## src/rtl/instruction_fetch_pkg.sv

```systemverilog
// Shared definitions for the fetch stage so memory, fetch and decode agree on widths.
// Also holds the fetch FSM state encoding.
package instruction_fetch_pkg;

    localparam int DEF_ADDR_W     = 8;
    localparam int DEF_INSTR_W    = 15;
    localparam int DEF_PROG_LEN   = 15;
    localparam int DEF_START_ADDR = 0;

    typedef enum logic [1:0] {
        S_IDLE  = 2'd0,
        S_FETCH = 2'd1,
        S_DONE  = 2'd2
    } fetch_state_e;

endpackage

```

## src/rtl/instruction_fetch_pc_counter.sv

```systemverilog
// Program counter for the fetch stage.
// Supports jump load, restart and increment, and flags the last program entry.
module instruction_fetch_pc_counter #(
    parameter int ADDR_W     = 8,
    parameter int PROG_LEN   = 15,
    parameter int START_ADDR = 0
) (
    input  logic              clk,
    input  logic              rst_n,
    input  logic              init,
    input  logic              jump,
    input  logic [ADDR_W-1:0] jump_addr,
    input  logic              inc,
    output logic [ADDR_W-1:0] pc,
    output logic              at_end,
    output logic              jump_legal
);

    localparam logic [ADDR_W-1:0] START = ADDR_W'(START_ADDR);
    localparam logic [ADDR_W-1:0] LAST  = ADDR_W'(PROG_LEN - 1);
    localparam logic [ADDR_W-1:0] LEN   = ADDR_W'(PROG_LEN);

    assign at_end     = (pc == LAST);
    assign jump_legal = (jump_addr < LEN);

    // The last entry holds the pc so the address never leaves the program.
    always_ff @(posedge clk) begin
        if (!rst_n) begin
            pc <= START;
        end else if (jump) begin
            pc <= jump_addr;
        end else if (init) begin
            pc <= START;
        end else if (inc && !at_end) begin
            pc <= pc + ADDR_W'(1);
        end
    end

endmodule

```

## src/rtl/instruction_fetch.sv

```systemverilog
// Fetch unit: walks the program counter through instruction memory and
// buffers one registered word for decode behind a valid/ready handshake.
//
//  state   | meaning
//  --------+-----------------------------------------------------------
//  S_IDLE  | after reset, waiting for start; jumps ignored
//  S_FETCH | fetching one word per load opportunity
//  S_DONE  | end of program or illegal jump; buffer drains, start/jump honoured
module instruction_fetch
    import instruction_fetch_pkg::*;
#(
    parameter int ADDR_W     = DEF_ADDR_W,
    parameter int INSTR_W    = DEF_INSTR_W,
    parameter int PROG_LEN   = DEF_PROG_LEN,
    parameter int START_ADDR = DEF_START_ADDR
) (
    input  logic               clk,
    input  logic               rst_n,
    input  logic               start,
    input  logic               jump_en,
    input  logic [ADDR_W-1:0]  jump_addr,
    output logic [ADDR_W-1:0]  address,
    input  logic [INSTR_W-1:0] mem_data,
    output logic [INSTR_W-1:0] instr_out,
    output logic [ADDR_W-1:0]  pc_out,
    output logic               instr_valid,
    input  logic               instr_ready,
    output logic               done,
    output logic               err
);

    fetch_state_e      state;
    logic [ADDR_W-1:0] pc;
    logic              load;
    logic              pc_jump;
    logic              pc_init;
    logic              pc_inc;
    logic              at_end;
    logic              jump_legal;

    assign load    = !instr_valid || instr_ready;
    assign pc_jump = jump_en && (state != S_IDLE);
    assign pc_init = start && ((state == S_IDLE) || (state == S_DONE));
    assign pc_inc  = (state == S_FETCH) && load && !jump_en;

    instruction_fetch_pc_counter #(
        .ADDR_W     (ADDR_W),
        .PROG_LEN   (PROG_LEN),
        .START_ADDR (START_ADDR)
    ) u_pc (
        .clk        (clk),
        .rst_n      (rst_n),
        .init       (pc_init),
        .jump       (pc_jump),
        .jump_addr  (jump_addr),
        .inc        (pc_inc),
        .pc         (pc),
        .at_end     (at_end),
        .jump_legal (jump_legal)
    );

    assign address = pc;
    assign done    = (state == S_DONE) && !instr_valid;

    always_ff @(posedge clk) begin
        if (!rst_n) begin
            state       <= S_IDLE;
            instr_out   <= '0;
            pc_out      <= '0;
            instr_valid <= 1'b0;
            err         <= 1'b0;
        end else if (pc_jump) begin
            // Flush wins over a same-cycle handshake; decode still took that word.
            instr_valid <= 1'b0;
            if (jump_legal) begin
                state <= S_FETCH;
            end else begin
                state <= S_DONE;
                err   <= 1'b1;
            end
        end else begin
            unique case (state)
                S_IDLE: begin
                    if (start) begin
                        state <= S_FETCH;
                        err   <= 1'b0;
                    end
                end
                S_FETCH: begin
                    if (load) begin
                        instr_out   <= mem_data;
                        pc_out      <= pc;
                        instr_valid <= 1'b1;
                        if (at_end) begin
                            state <= S_DONE;
                        end
                    end
                end
                S_DONE: begin
                    if (start) begin
                        state       <= S_FETCH;
                        err         <= 1'b0;
                        instr_valid <= 1'b0;
                    end else if (instr_valid && instr_ready) begin
                        instr_valid <= 1'b0;
                    end
                end
                default: begin
                    state <= S_IDLE;
                end
            endcase
        end
    end

endmodule

```

## config.mk

```make
export PLATFORM = asap7
export DESIGN_NAME = instruction_fetch
export DESIGN_NICKNAME = d
export VERILOG_FILES = /design/src/rtl/instruction_fetch_pkg.sv /design/src/rtl/instruction_fetch_pc_counter.sv /design/src/rtl/instruction_fetch.sv
export SDC_FILE = /design/constraint.sdc
export NUM_CORES = 1
export LEC_CHECK = 0
export ABC_AREA = 1
export ABC_CLOCK_PERIOD_IN_PS = 425
export BUFFER_PORTS_ARGS = -buffer_cell BUFx2_ASAP7_75t_R
export CAP_MARGIN = 30
export CORE_AREA = 1 1 9.5 9.7
export CORNER = TC
export CTS_BUF_LIST = BUFx16f_ASAP7_75t_R
export CTS_CLUSTER_SIZE = 8
export DETAILED_ROUTE_END_ITERATION = 10
export DIE_AREA = 0 0 10.5 10.7
export PLACE_DENSITY = 0.67
export SLEW_MARGIN = 10
export SYNTH_ARGS = -nofsm -noshare
export SYNTH_HDL_FRONTEND = slang
export SYNTH_SLANG_ARGS = --single-unit
```

## constraint.sdc

```tcl
# times in ps, capacitances in fF
create_clock -name clk -period 425 [get_ports clk]
set_input_delay 0 -clock clk [delete_from_list [all_inputs] [get_ports clk]]
set_output_delay 0 -clock clk [all_outputs]
set_load 1 [all_outputs]
```

### After elaboration in Yosys (flattened, before gate mapping)

Index checks and enable logic that the tools add are counted.

* register bits: 35
* latch bits: 0
* RAM bits: 0
* bits in read-only memories: 0
* memories: 0

* add/sub/neg operators: 1
* multiply operators: 0
* divide/modulo/power cells: 0
* $lt $le $gt $ge: 1
* equal/unequal tests: 9
* shift operators: 0
* mux-type cells: 17
* bitwise logic cells: 2
* reduce and logical (&&, ||, !) cells: 24

Operator list (count)
* $mux 8: 3
* $reduce_and 3->1: 4
* $mux 2: 5
* $add 8x1->8 const B: 1
* $eq 8x4->1 const B: 1
* $lt 8x4->1 const B: 1
* $reduce_bool 2->1: 4
* $logic_and 1x1->1: 7
* $mux 1: 7
* $ne 3x2->1 const B: 2
* $ne 2x2->1 const B: 2
* $pmux 2 s2: 1
* $reduce_or 2->1: 2
* $logic_not 1->1: 3
* $ne 3x1->1 const B: 1
* $ne 3x3->1 const B: 1
* $reduce_bool 3->1: 1
* $eq 2x1->1 const B: 1
* $eq 2x2->1 const B: 1
* $logic_not 2->1: 1
* $logic_or 1x1->1: 2
* $not 1->1: 2
* $pmux 1 s2: 1

### Longest topological paths before layout

Gate-level depths: netlist of the first run.

* word-level depth: 8
* mapped depth: 8

### Modules after synthesis

From an unflattened synthesis of the first run, not the netlist that was laid out.

* cell total of the unflattened synthesis: 275
* area total of the unflattened synthesis: 31.857 sq um

Modules (own cells, without submodules)
* instruction_fetch: times used 1, cells each 167, area an instance 20.237 sq um, sequential area each 7.873 sq um
* instruction_fetch_pc_counter: times used 1, cells each 108, area an instance 11.620 sq um, sequential area each 2.333 sq um

### Worst setup path after synthesis of the first run

Ideal clock, no wire load.

* kind: register -> register
* start: register state[0]
* end: register u_pc.pc[5]
* arrival time: 268.7 ps
* slack: 135.4 ps
* cell stages (with the launch flop): 9
* buffers on the path: 0
* clock period less this slack: 289.6 ps
* cells stage by stage: DFFHQNx1 INVx3 OAI21x1 INVx6 NOR2x2 OAI21x1 INVx1 NOR2x1 AOI21x1

* longest elaborated chain between the ends: 5

RTL lines
* start: declaration: RTL line instruction_fetch.sv:32 `fetch_state_e state;`
* start signal: assignment: RTL line instruction_fetch.sv:67 `state <= S_IDLE;`
* start signal: assignment: RTL line instruction_fetch.sv:76 `state <= S_FETCH;`
* start signal: assignment: RTL line instruction_fetch.sv:78 `state <= S_DONE;`
* $eq 2x2->1 (tied with other cells): RTL line instruction_fetch.sv:43 `assign pc_init = start && ((state == S_IDLE) || (state == S_DONE));`
* $logic_or 1x1->1 / $logic_and 1x1->1 (equally long branches): RTL line instruction_fetch.sv:43, instruction_fetch.sv:44
* $logic_and 1x1->1 (on tied branches): RTL line instruction_fetch.sv:43, instruction_fetch.sv:44
* $mux 8 / $logic_and 1x1->1 (equally long branches): RTL line instruction_fetch_pc_counter.sv:32, instruction_fetch_pc_counter.sv:34
* $mux 8 / $reduce_bool 3->1 (equally long branches)
* end signal: assignment: RTL line instruction_fetch_pc_counter.sv:31 `pc <= jump_addr;`
* end signal: assignment: RTL line instruction_fetch_pc_counter.sv:35 `pc <= pc + ADDR_W'(1);`
* end: declaration: RTL line instruction_fetch_pc_counter.sv:14 `output logic [ADDR_W-1:0] pc,`

Parallel ways exist; a longest one is shown, timed or not.
A chain may end at the register's enable or synchronous reset.

### Worst setup path after layout of the first run

* start: register state[0]
* end: register u_pc.pc[4]

The elaborated chain is that of the path after synthesis.

==> results.cfg, run 1 <==
[outcome]
status = complete, no violations

[worst_setup_path]
cpMostUsedCell = OAI21x1
cp-end-kind = register
rrSetupSlack_ps = 96
cp.required_ps = 460
critPathMaxStageDelay_ps = 70
cp.arrival_ps = 363
start_kind = register
critical_path_peak_fanout = 10
rr_endpoint = u_pc.pc[4]$_SDFFE_PN0P_
worst_r2r_path_depth = 8
crit_type = reg -> reg
worstReg2RegStart = state[0]$_SDFFE_PN0P_
crit_start = state[0]$_SDFFE_PN0P_
cp-endpoint = u_pc.pc[4]$_SDFFE_PN0P_
crit_slowest_cell = DFFHQNx1
crit_chain = INVx3 > OAI21x1 > INVx6 > NOR2x2 > OAI21x1 > BUFx3 > OAI21x1 > AOI21x1

[floorplanning]
fp.coreArea_sq_um = 70.51
die_height_um = 10.70
initial_core_util_pct = 38.48
die_area_sq_um = 112.4
die_w_um = 10.50
num_rows = 31
num_io_pins = 62

[global_routing]
grt_start_max_net_pins = 35
grt_usage_pct = 5.943
grt_pass1_wl_um = 847
globalRouteOverflowTotal = 0
grt_pass1_vias = 1890

[sta]
hold_violations = 0
fin_setup_tns_ps = 0
slew_headroom_pct = 52.59
fmax_mhz = 3041
clock-skew-final_ps = 3.319
rsz0062_at_grt = no
finalMaxSlewViolations = 0
period_minus_slack_ps = 328.9
finalSetupViolations = 0
worst_pin_slew_ps = 151.7
fin_ws_ps = 96.11
finalCritPeriodShare_pct = 77.39

[yosys]
ys_seq_elements = 35
syn_area_per_cell_sq_um = 0.1233
synthCells = 220
yosys-top-cells-area = DFFHQNx1 (38%), OA21x2 (18%), AOI21x1 (6.0%), NAND2x1 (5.8%), OAI21x1 (5.6%)
synth_most_common_cell = OA21x2
yosysTopAreaCell = DFFHQNx1
yosysTopAreaCellShare_pct = 37.61
async_flop_share_pct = 0
synth_area_sq_um = 27.13
synthFlopType = DFFHQNx1
syn-num-nets = 248
ys_types = 21
yosysWarnings = 1
synth_seq_area_share_pct = 37.61
synth_common_cells = OA21x2 (47), DFFHQNx1 (35), INVx1 (34)

[layout]
final_util_pct = 49.46
drive_gt1_share_pct = 51.40
syn2layout_area_growth_pct = 28.53
layout.nets = 313
final_area_sq_um = 34.88
diodes = 0

[routing]
viasPerCell = 5.750
wl_per_cell_um = 1.552
dr.pass1.iters = 2
routed_wirelength_um = 540
num_vias = 2001
drc = 0
drtAntennaViolNets = 0
drtIter0Drc = 16

[clock_network]
clock_sinks = 35
cts.clk_slew.worst_paths_ps = 10
ctsRootBufferMaster = BUFx16f
post-cts-setup-buffers = 0
clk_latency_ps = 41
cts_buffer_depth = 2
cts_tree = done
numCtsBuffers = 5
htree_levels = 2

[power_and_ir_drop]
ir_drop_uv = 2558
powerDensity_mw_per_mm2 = 10840
finalPower_uw = 378.1
p_leak_uw = 0.03134

[place]
place_area_sq_um = 32.83
io_buffer_count = 61
dp_slack_ps = 92.25
gp_congestion = 0.4963
hpwlAfterDp_um = 407.1

[run]
max_cap_viol_count = 0

[min_path]
hp-class = in -> reg
sequential cells by signal (all words and copies together) (netlist names):
| name | cells |
|---|---|
| u_pc.pc | 8 |
| state | 2 |
| instr_out | 15 |
| err | 1 |
| instr_valid | 1 |
| pc_out | 8 |
power by group:
part	switching (uW)	total, uW	internal (uW)
Clock	41.6	124	82.5
Combinational	63.7	119	54.9
Sequential	11.0	135	125
Total	116	378	262
cells by family after synthesis:
kind of cell    share of synthesized area [%]
compound gates                          32.08
xor+xnor                                3.546
buf+inv                                 10.16
flops                                   37.61
simple gates                            16.60
critical path, delay by kind of cell (launching register included):
family	cells	cell delay (ps)
buffers and inverters	3	88
flip-flops	1	70
AND/OR/NAND/NOR	1	34
AO/OA/AOI/OAI	4	126
stage by stage:
stage | hold slack [ps] | std cells
floorplan | 7.703 | 220
global placement | 29.19 | 336
global route | 0.2321 | 348
detailed placement | 28.82 | 336
CTS | 0.2793 | 348
finish | 0.1930 | 348
worst min path at each step:
stage / from / endpoint / slack (ps) / depth (start not counted)
after floorplan: jump_addr[1] / u_pc.pc[1]$_SDFFE_PN0P_ / 8 / 2
after global placement: jump_addr[1] / u_pc.pc[1]$_SDFFE_PN0P_ / 29 / 3
after detailed placement: jump_addr[0] / u_pc.pc[0]$_SDFFE_PN0P_ / 29 / 3
after CTS: mem_data[14] / instr_out[14]$_SDFFE_PN0P_ / 0.3 / 3
after global routing: mem_data[4] / instr_out[4]$_SDFFE_PN0P_ / 0.2 / 3
final: mem_data[4] / instr_out[4]$_SDFFE_PN0P_ / 0.2 / 3
area by class of cell:
cell class                 count  area (sq um)
tap                           62         1.808
sequential                    35         10.21
inverter                      42         2.027
clock buffer                   5         1.604
timing repair buffer          67         4.913
fill                         387         35.63
multi-input combinational    134         14.17
clock inverter                 3        0.1458
routing by layer:
layer / wire length, um / vias up / GRT usage [%]
M1: - / 828 / -
M2: 218 / 1018 / 13.24
M3: 235 / 116 / 10.96
M4: 51 / 39 / 1.947
M5: 35 / 0 / 3.021
M6: 0 / 0 / 0
M7: 0 / - / 0
what timing repair did:
| item | in CTS | in global routing |
|---|---|---|
| hold endpoints to repair | 4 | 0 |
| resized for setup | 0 | 0 |
| hold buffers | 4 | 0 |
placed cells by master, fill, tap and decap left out, drive strengths merged:
cell type  netlist  final
INV             42     45
AND3             1      1
AOI21           14     14
OAI21           13     13
DFFHQN          35     35
NOR2            14     14
NAND3            1      1
AND4             1      1
AO21             2      2
AND2            11     11
BUF              9     72
NAND2           18     18
NOR3             2      2
OA21            47     47
AOI22            4      4
XOR2             6      6
Power figures use the tool's default switching activity.
==> inputs of run 2 (changes only) <==
Settings changed: ABC_AREA 1 to 0, ABC_CLOCK_PERIOD_IN_PS 425 to 340, CORE_AREA 1 1 9.5 9.7 to 1 1 9.1 9.3, DIE_AREA 0 0 10.5 10.7 to 0 0 10.1 10.3.
Clock period 425 ps to 340 ps, I/O delays scaled along.
==> run 2 against run 1 <==
Sequential share of layout area grew 1.9 points. Routed wire length is 3.1% lower. Final area is 6.0% lower. Clock skew fell by 0.98 ps. First-iteration DRC count increased to 2.9 times the previous value. Critical path type unchanged. Largest cell class unchanged.
==> results.cfg, run 2 <==
[min_path]
hp-start = jump_addr[6]
hold_path_depth = 3
hp-class = in -> reg
hold_end = u_pc.pc[6]$_SDFFE_PN0P_

[routing]
dr.pass1.iters = 2
wl_per_cell_um = 1.575
num_vias = 2028
viasPerCell = 6.108
wl_m2_um = 193
drc = 0
routed_wirelength_um = 523
dr_wl_m3_um = 232
drtAntennaViolNets = 0
drtIter0Drc = 46
m4WireLength_um = 64

[layout]
largestRegisters = instr_out x15, pc_out x8, u_pc.pc x8
layout.nets = 299
syn2layout_area_growth_pct = 33.09
layout_common_cells = BUFx2 (76), INVx1 (38), DFFHQNx1 (35), OA211x2 (29), NAND2x1 (25)
largest_reg_flops = 15
layout_commonest_cell = BUFx2
largest_register = instr_out
diodes = 0
drive_gt1_share_pct = 47.43
nFillCells = 358
final_util_pct = 50.29

[clock_network]
ctsRootBufferMaster = BUFx16f
clk_latency_ps = 40
cts_buffer_depth = 2
cts.clk_slew.worst_paths_ps = 10
clock_sinks = 35
post-cts-setup-buffers = 0
htree_levels = 2
numCtsBuffers = 5
cts_tree = done
cts-resized-gates = 0

[worst_setup_path]
crit_type = reg -> reg
rrSetupSlack_ps = 72
worst_r2r_path_depth = 5
crit_chain = INVx1 > OR4x1 > BUFx3 > NAND2x1 > OA211x2
worstReg2RegStart = state[1]$_SDFFE_PN0P_
cp.arrival_ps = 294
cp-end-kind = register
start_kind = register
critPathMaxStageDelay_ps = 69
cp.required_ps = 366
critical_path_peak_fanout = 28
crit_slowest_cell = DFFHQNx1
rr_endpoint = instr_out[8]$_SDFFE_PN0P_

[sta]
slew_headroom_pct = 66.99
finalCritPeriodShare_pct = 78.96
fmax_mhz = 3725
worst_pin_slew_ps = 105.6
period_minus_slack_ps = 268.5
hold_violations = 0
fin_setup_tns_ps = 0
finalMaxSlewViolations = 0
fin_hold_ws_ps = 3.497
rsz0062_at_grt = no
clock-skew-final_ps = 2.342
fin_ws_ps = 71.55
finalSetupViolations = 0

[global_routing]
grt_start_max_net_pins = 36
grt_usage_pct = 6.207
grt_pass1_wl_um = 837
grt_pass1_vias = 1924
globalRouteOverflowTotal = 0

[yosys]
synthFlopType = DFFHQNx1
synthSimpleGateAreaFrac_pct = 19.36
async_flop_share_pct = 0
synthAdderAreaFrac_pct = 0
ys_seq_elements = 35
synth_compound_gate_area_share_pct = 26.64
synth_area_sq_um = 24.63
ys_types = 25
synth_comb_area_leader = compound AO/OA/AOI/OAI gates
synth-xor-area-share_pct = 1.362
yosysTopAreaCellShare_pct = 41.44
syn-num-nets = 226
synth_most_common_cell = INVx1
synth_seq_area_share_pct = 41.44
syn_area_per_cell_sq_um = 0.1244
synthCells = 198
yosysTopAreaCell = DFFHQNx1
yosysWarnings = 1
synth_common_cells = INVx1 (36), DFFHQNx1 (35), OA211x2 (29)
yosys-top-cells-area = DFFHQNx1 (41%), OA211x2 (14%), NAND2x1 (8.9%), INVx1 (6.4%), OA21x2 (3.7%)

[outcome]
status = complete, no violations

[power_and_ir_drop]
ir_drop_uv = 3367
powerDensity_mw_per_mm2 = 12140
p_leak_uw = 0.02988

[floorplanning]
die_w_um = 10.10
die_area_sq_um = 104.0
num_io_pins = 62
die_height_um = 10.30
num_rows = 30
fp.coreArea_sq_um = 65.17
initial_core_util_pct = 37.79

[place]
io_buffer_count = 61
gp_congestion = 0.5229
hpwlAfterDp_um = 377.3
dp_slack_ps = 72.34

[run]
max_cap_viol_count = 0
## run 2: changes by cell type after synthesis, sizes merged, moves of 5 or more
cell	previous run	this run
OA21	47	9
OA211	0	29
AOI21	14	1
OAI21	13	2
AND2	11	3
NAND2	18	25
NOR2	14	7
AO21	2	8
OR3	0	6
XOR2	6	1
## run 2: worst max-delay path by stage
stage / endpoint / startpoint / slack (ps) / cells past startpoint
3_3_place_gp: instr_out[7]$_SDFFE_PN0P_ / state[0]$_SDFFE_PN0P_ / 77 / 4
5_1_grt: instr_out[9]$_SDFFE_PN0P_ / state[1]$_SDFFE_PN0P_ / 63 / 5
6_report: instr_out[8]$_SDFFE_PN0P_ / state[1]$_SDFFE_PN0P_ / 72 / 5
2_1_floorplan: pc_out[4]$_SDFFE_PN0P_ / instr_valid$_SDFFE_PP0P_ / 87 / 7
3_5_place_dp: instr_out[8]$_SDFFE_PN0P_ / state[1]$_SDFFE_PN0P_ / 72 / 5
4_1_cts: instr_out[8]$_SDFFE_PN0P_ / state[1]$_SDFFE_PN0P_ / 76 / 5
## run 2: per-layer routing
| metal | GRT usage [%] | part of all wire (%) | up-vias |
|---|---|---|---|
| M7 | 0 | 0 | - |
| M6 | 0 | 0 | 0 |
| M5 | 2.861 | 6.1 | 0 |
| M4 | 3.264 | 12 | 39 |
| M3 | 10.68 | 44 | 146 |
| M2 | 13.97 | 37 | 1027 |
| M1 | - | - | 816 |
## run 2: cell families after synthesis
group,Yosys count
XOR/XNOR,2
flip-flops,35
AND/OR/NAND/NOR,53
AO/OA/AOI/OAI,58
buffers and inverters,50
## run 2: report_power, final
part | switching, uW | internal, uW
combinational | 41.0 | 48.0
sequential | 11.5 | 144
clock | 50.4 | 103
## run 2: repair_timing
item                       in CTS  in global routing
hold endpoints to repair       15                  0
setup endpoints to repair       0                  0
hold buffers                   15                  0
## run 2: cell type report
type / instances / area, sq um / share of cell area [%]
multi-input cells: 113 / 11.66 / 35.59
flip-flops and latches: 35 / 10.21 / 31.14
repair buffers: 78 / 5.715 / 17.44
well taps: 60 / 1.750 / 5.338
inverters: 38 / 1.691 / 5.160
clock buffers: 5 / 1.604 / 4.893
clock inverters: 3 / 0.1458 / 0.4448
## run 2: metrics by stage
stage | instances | area (sq um) | power (uW)
after global routing | 332 | 32.78 | 408.8
after CTS | 332 | 32.78 | 399.9
after detailed placement | 309 | 29.93 | 244.2
final | 332 | 32.78 | 398.1
after global placement | 309 | 29.93 | 243.9
after floorplan | 198 | 24.63 | 223.3
## run 2: worst max-delay path: cells and delay by family (launching register included)
family / cells / cell delay (ps)
AO/OA/AOI/OAI: 1 / 29
flip-flops: 1 / 69
AND/OR/NAND/NOR: 2 / 77
buffers and inverters: 2 / 74
==> inputs of run 3 (changes only) <==
Settings changed: ABC_AREA 0 to 1, ABC_CLOCK_PERIOD_IN_PS 340 to 265, CORE_AREA 1 1 9.1 9.3 to 1 1 9.5 9.7, DIE_AREA 0 0 10.1 10.3 to 0 0 10.5 10.7.
Clock period 340 ps to 265 ps, I/O delays scaled along.
==> run 3 against run 2 <==
Utilization up 0.14 points. Register-to-register slack worse by 47 ps. Final area grew 8.5%. Sequential cell count stayed put. Count of clock-buffer cells in the layout did not move. Worst setup slack got worse by 47 ps. Largest cell class unchanged. Largest power group unchanged. Highest routed layer unchanged.
==> results.cfg, run 3 (synthesis gave the netlist of run 1 again) <==
[routing]
drc = 0
drtIter0Drc = 28
routed_wirelength_um = 549
drtAntennaViolNets = 0
dr.pass1.iters = 2
num_vias = 2011
m4WireLength_um = 47
viasPerCell = 5.665
wl_per_cell_um = 1.546
dr_wl_m3_um = 228
wl_m2_um = 237

[run]
max_cap_viol_count = 0

[power_and_ir_drop]
p_comb_share_pct = 33.0
p_leak_uw = 0.03239
finalPower_uw = 616.6
pwr-share-clk_pct = 32.4
p_int_uw = 428.0
p_seq_share_pct = 34.6
switchingPower_uw = 188.6
powerDensity_mw_per_mm2 = 17340
switching_share_pct = 30.58
ir_drop_uv = 4400

[place]
io_buffer_count = 61
gp_congestion = 0.4944
hpwlAfterDp_um = 416.1
place_area_sq_um = 33.43

[clock_network]
cts_buffer_depth = 2
clock_sinks = 35
ctsRootBufferMaster = BUFx16f
cts_tree = done
clk_latency_ps = 39
htree_levels = 2
numCtsBuffers = 5
cts.clk_slew.worst_paths_ps = 10

[worst_setup_path]
critical_path_peak_fanout = 15
crit_type = reg -> reg
cp-end-kind = register
crit_chain = INVx2 > OAI21x1 > INVx6 > NOR2x2 > OAI21x1 > BUFx6f > INVx2 > NAND2x1 > AOI21x1
cp_num_buf_inv = 4
critPathMaxStageDelay_ps = 62
start_kind = register
crit_family = buffers and inverters
crit_slowest_cell = DFFHQNx1
cp.arrival_ps = 265
cp.required_ps = 289

[global_routing]
grt_start_max_net_pins = 35
globalRouteOverflowTotal = 0
grt_pass1_vias = 1995
grt_usage_pct = 6.127
grt_pass1_wl_um = 877

[outcome]
status = complete, no violations

[min_path]
hp-class = in -> reg

[sta]
slew_headroom_pct = 52.47
finalMaxSlewViolations = 0
hold_violations = 0
finalCritPeriodShare_pct = 90.73
period_minus_slack_ps = 240.4
finalSetupViolations = 0
worst_pin_slew_ps = 152.1
clock-skew-final_ps = 1.957
fmax_mhz = 4159
rsz0062_at_grt = no

[floorplanning]
die_height_um = 10.70
die_area_sq_um = 112.4
initial_core_util_pct = 38.48
num_io_pins = 62
fp.coreArea_sq_um = 70.51
die_w_um = 10.50
num_rows = 31

[layout]
layout.nets = 320
layout_common_cells = BUFx2 (66), OA21x2 (47), DFFHQNx1 (35), INVx1 (34), NAND2x1 (18)
largest_reg_flops = 15
diodes = 0
syn2layout_area_growth_pct = 31.06
final_area_sq_um = 35.56
layout_commonest_cell = BUFx2
largestRegisters = instr_out x15, pc_out x8, u_pc.pc x8
largest_register = instr_out
drive_gt1_share_pct = 53.24
run 3: final timing paths:
path                               from                   endpoint  slack, ps  depth (start not counted)
setup / recovery  state[1]$_SDFFE_PN0P_    u_pc.pc[2]$_SDFFE_PN0P_         25                          9
hold reg to reg   state[1]$_SDFFE_PN0P_      state[1]$_SDFFE_PN0P_         59                          1
hold / removal              mem_data[9]  instr_out[9]$_SDFFE_PN0P_        0.6                          3
setup reg to reg  state[1]$_SDFFE_PN0P_    u_pc.pc[2]$_SDFFE_PN0P_         25                          9
run 3: layout make-up:
class / count / area [sq um]
fill: 413 / 34.95
clock inverter: 3 / 0.1604
sequential: 35 / 10.21
inverter: 42 / 2.041
timing repair buffer: 74 / 5.570
multi-input combinational: 134 / 14.17
tap: 62 / 1.808
clock buffer: 5 / 1.604
run 3: worst register-to-register path: stages (launching register included):
cell and delay [ps]:
DFFHQNx1 62, INVx2 19, OAI21x1 28, INVx6 20
NOR2x2 16, OAI21x1 13, BUFx6f 28, INVx2 16
NAND2x1 11, AOI21x1 12
run 3: per-stage QoR:
step	worst slack (ps)	setup TNS, ps	hold WS [ps]	utilization, %	cells
floorplan	-22.11	-172.7	7.703	-	220
global placement	24.46	0	29.34	47.42	342
detailed placement	21.48	0	29.52	47.42	342
CTS	25.70	0	0.1042	50.33	354
global route	17.62	0	0.3515	50.43	355
finish	24.57	0	0.6070	50.43	355
run 3: metal layers:
| metal | GRT usage, % | vias up | share of wire, % |
|---|---|---|---|
| M1 | - | 842 | - |
| M2 | 13.94 | 1044 | 43 |
| M3 | 10.62 | 90 | 42 |
| M4 | 2.560 | 35 | 8.6 |
| M5 | 3.098 | 0 | 6.4 |
| M6 | 0 | 0 | 0 |
| M7 | 0 | - | 0 |
run 3: power by group through the flow:
stage | registers, uW | clock network [uW] | logic [uW]
2_1_floorplan | 219 | 0 | 149
3_3_place_gp | 217 | 0 | 203
3_5_place_dp | 217 | 0 | 204
4_1_cts | 213 | 201 | 206
5_1_grt | 214 | 207 | 214
6_report | 213 | 200 | 204
run 3: timing repair:
action,in CTS,in global routing
resized for setup,0,0
hold buffers,4,1
endpoints found under the hold margin,4,1
setup buffers,0,0
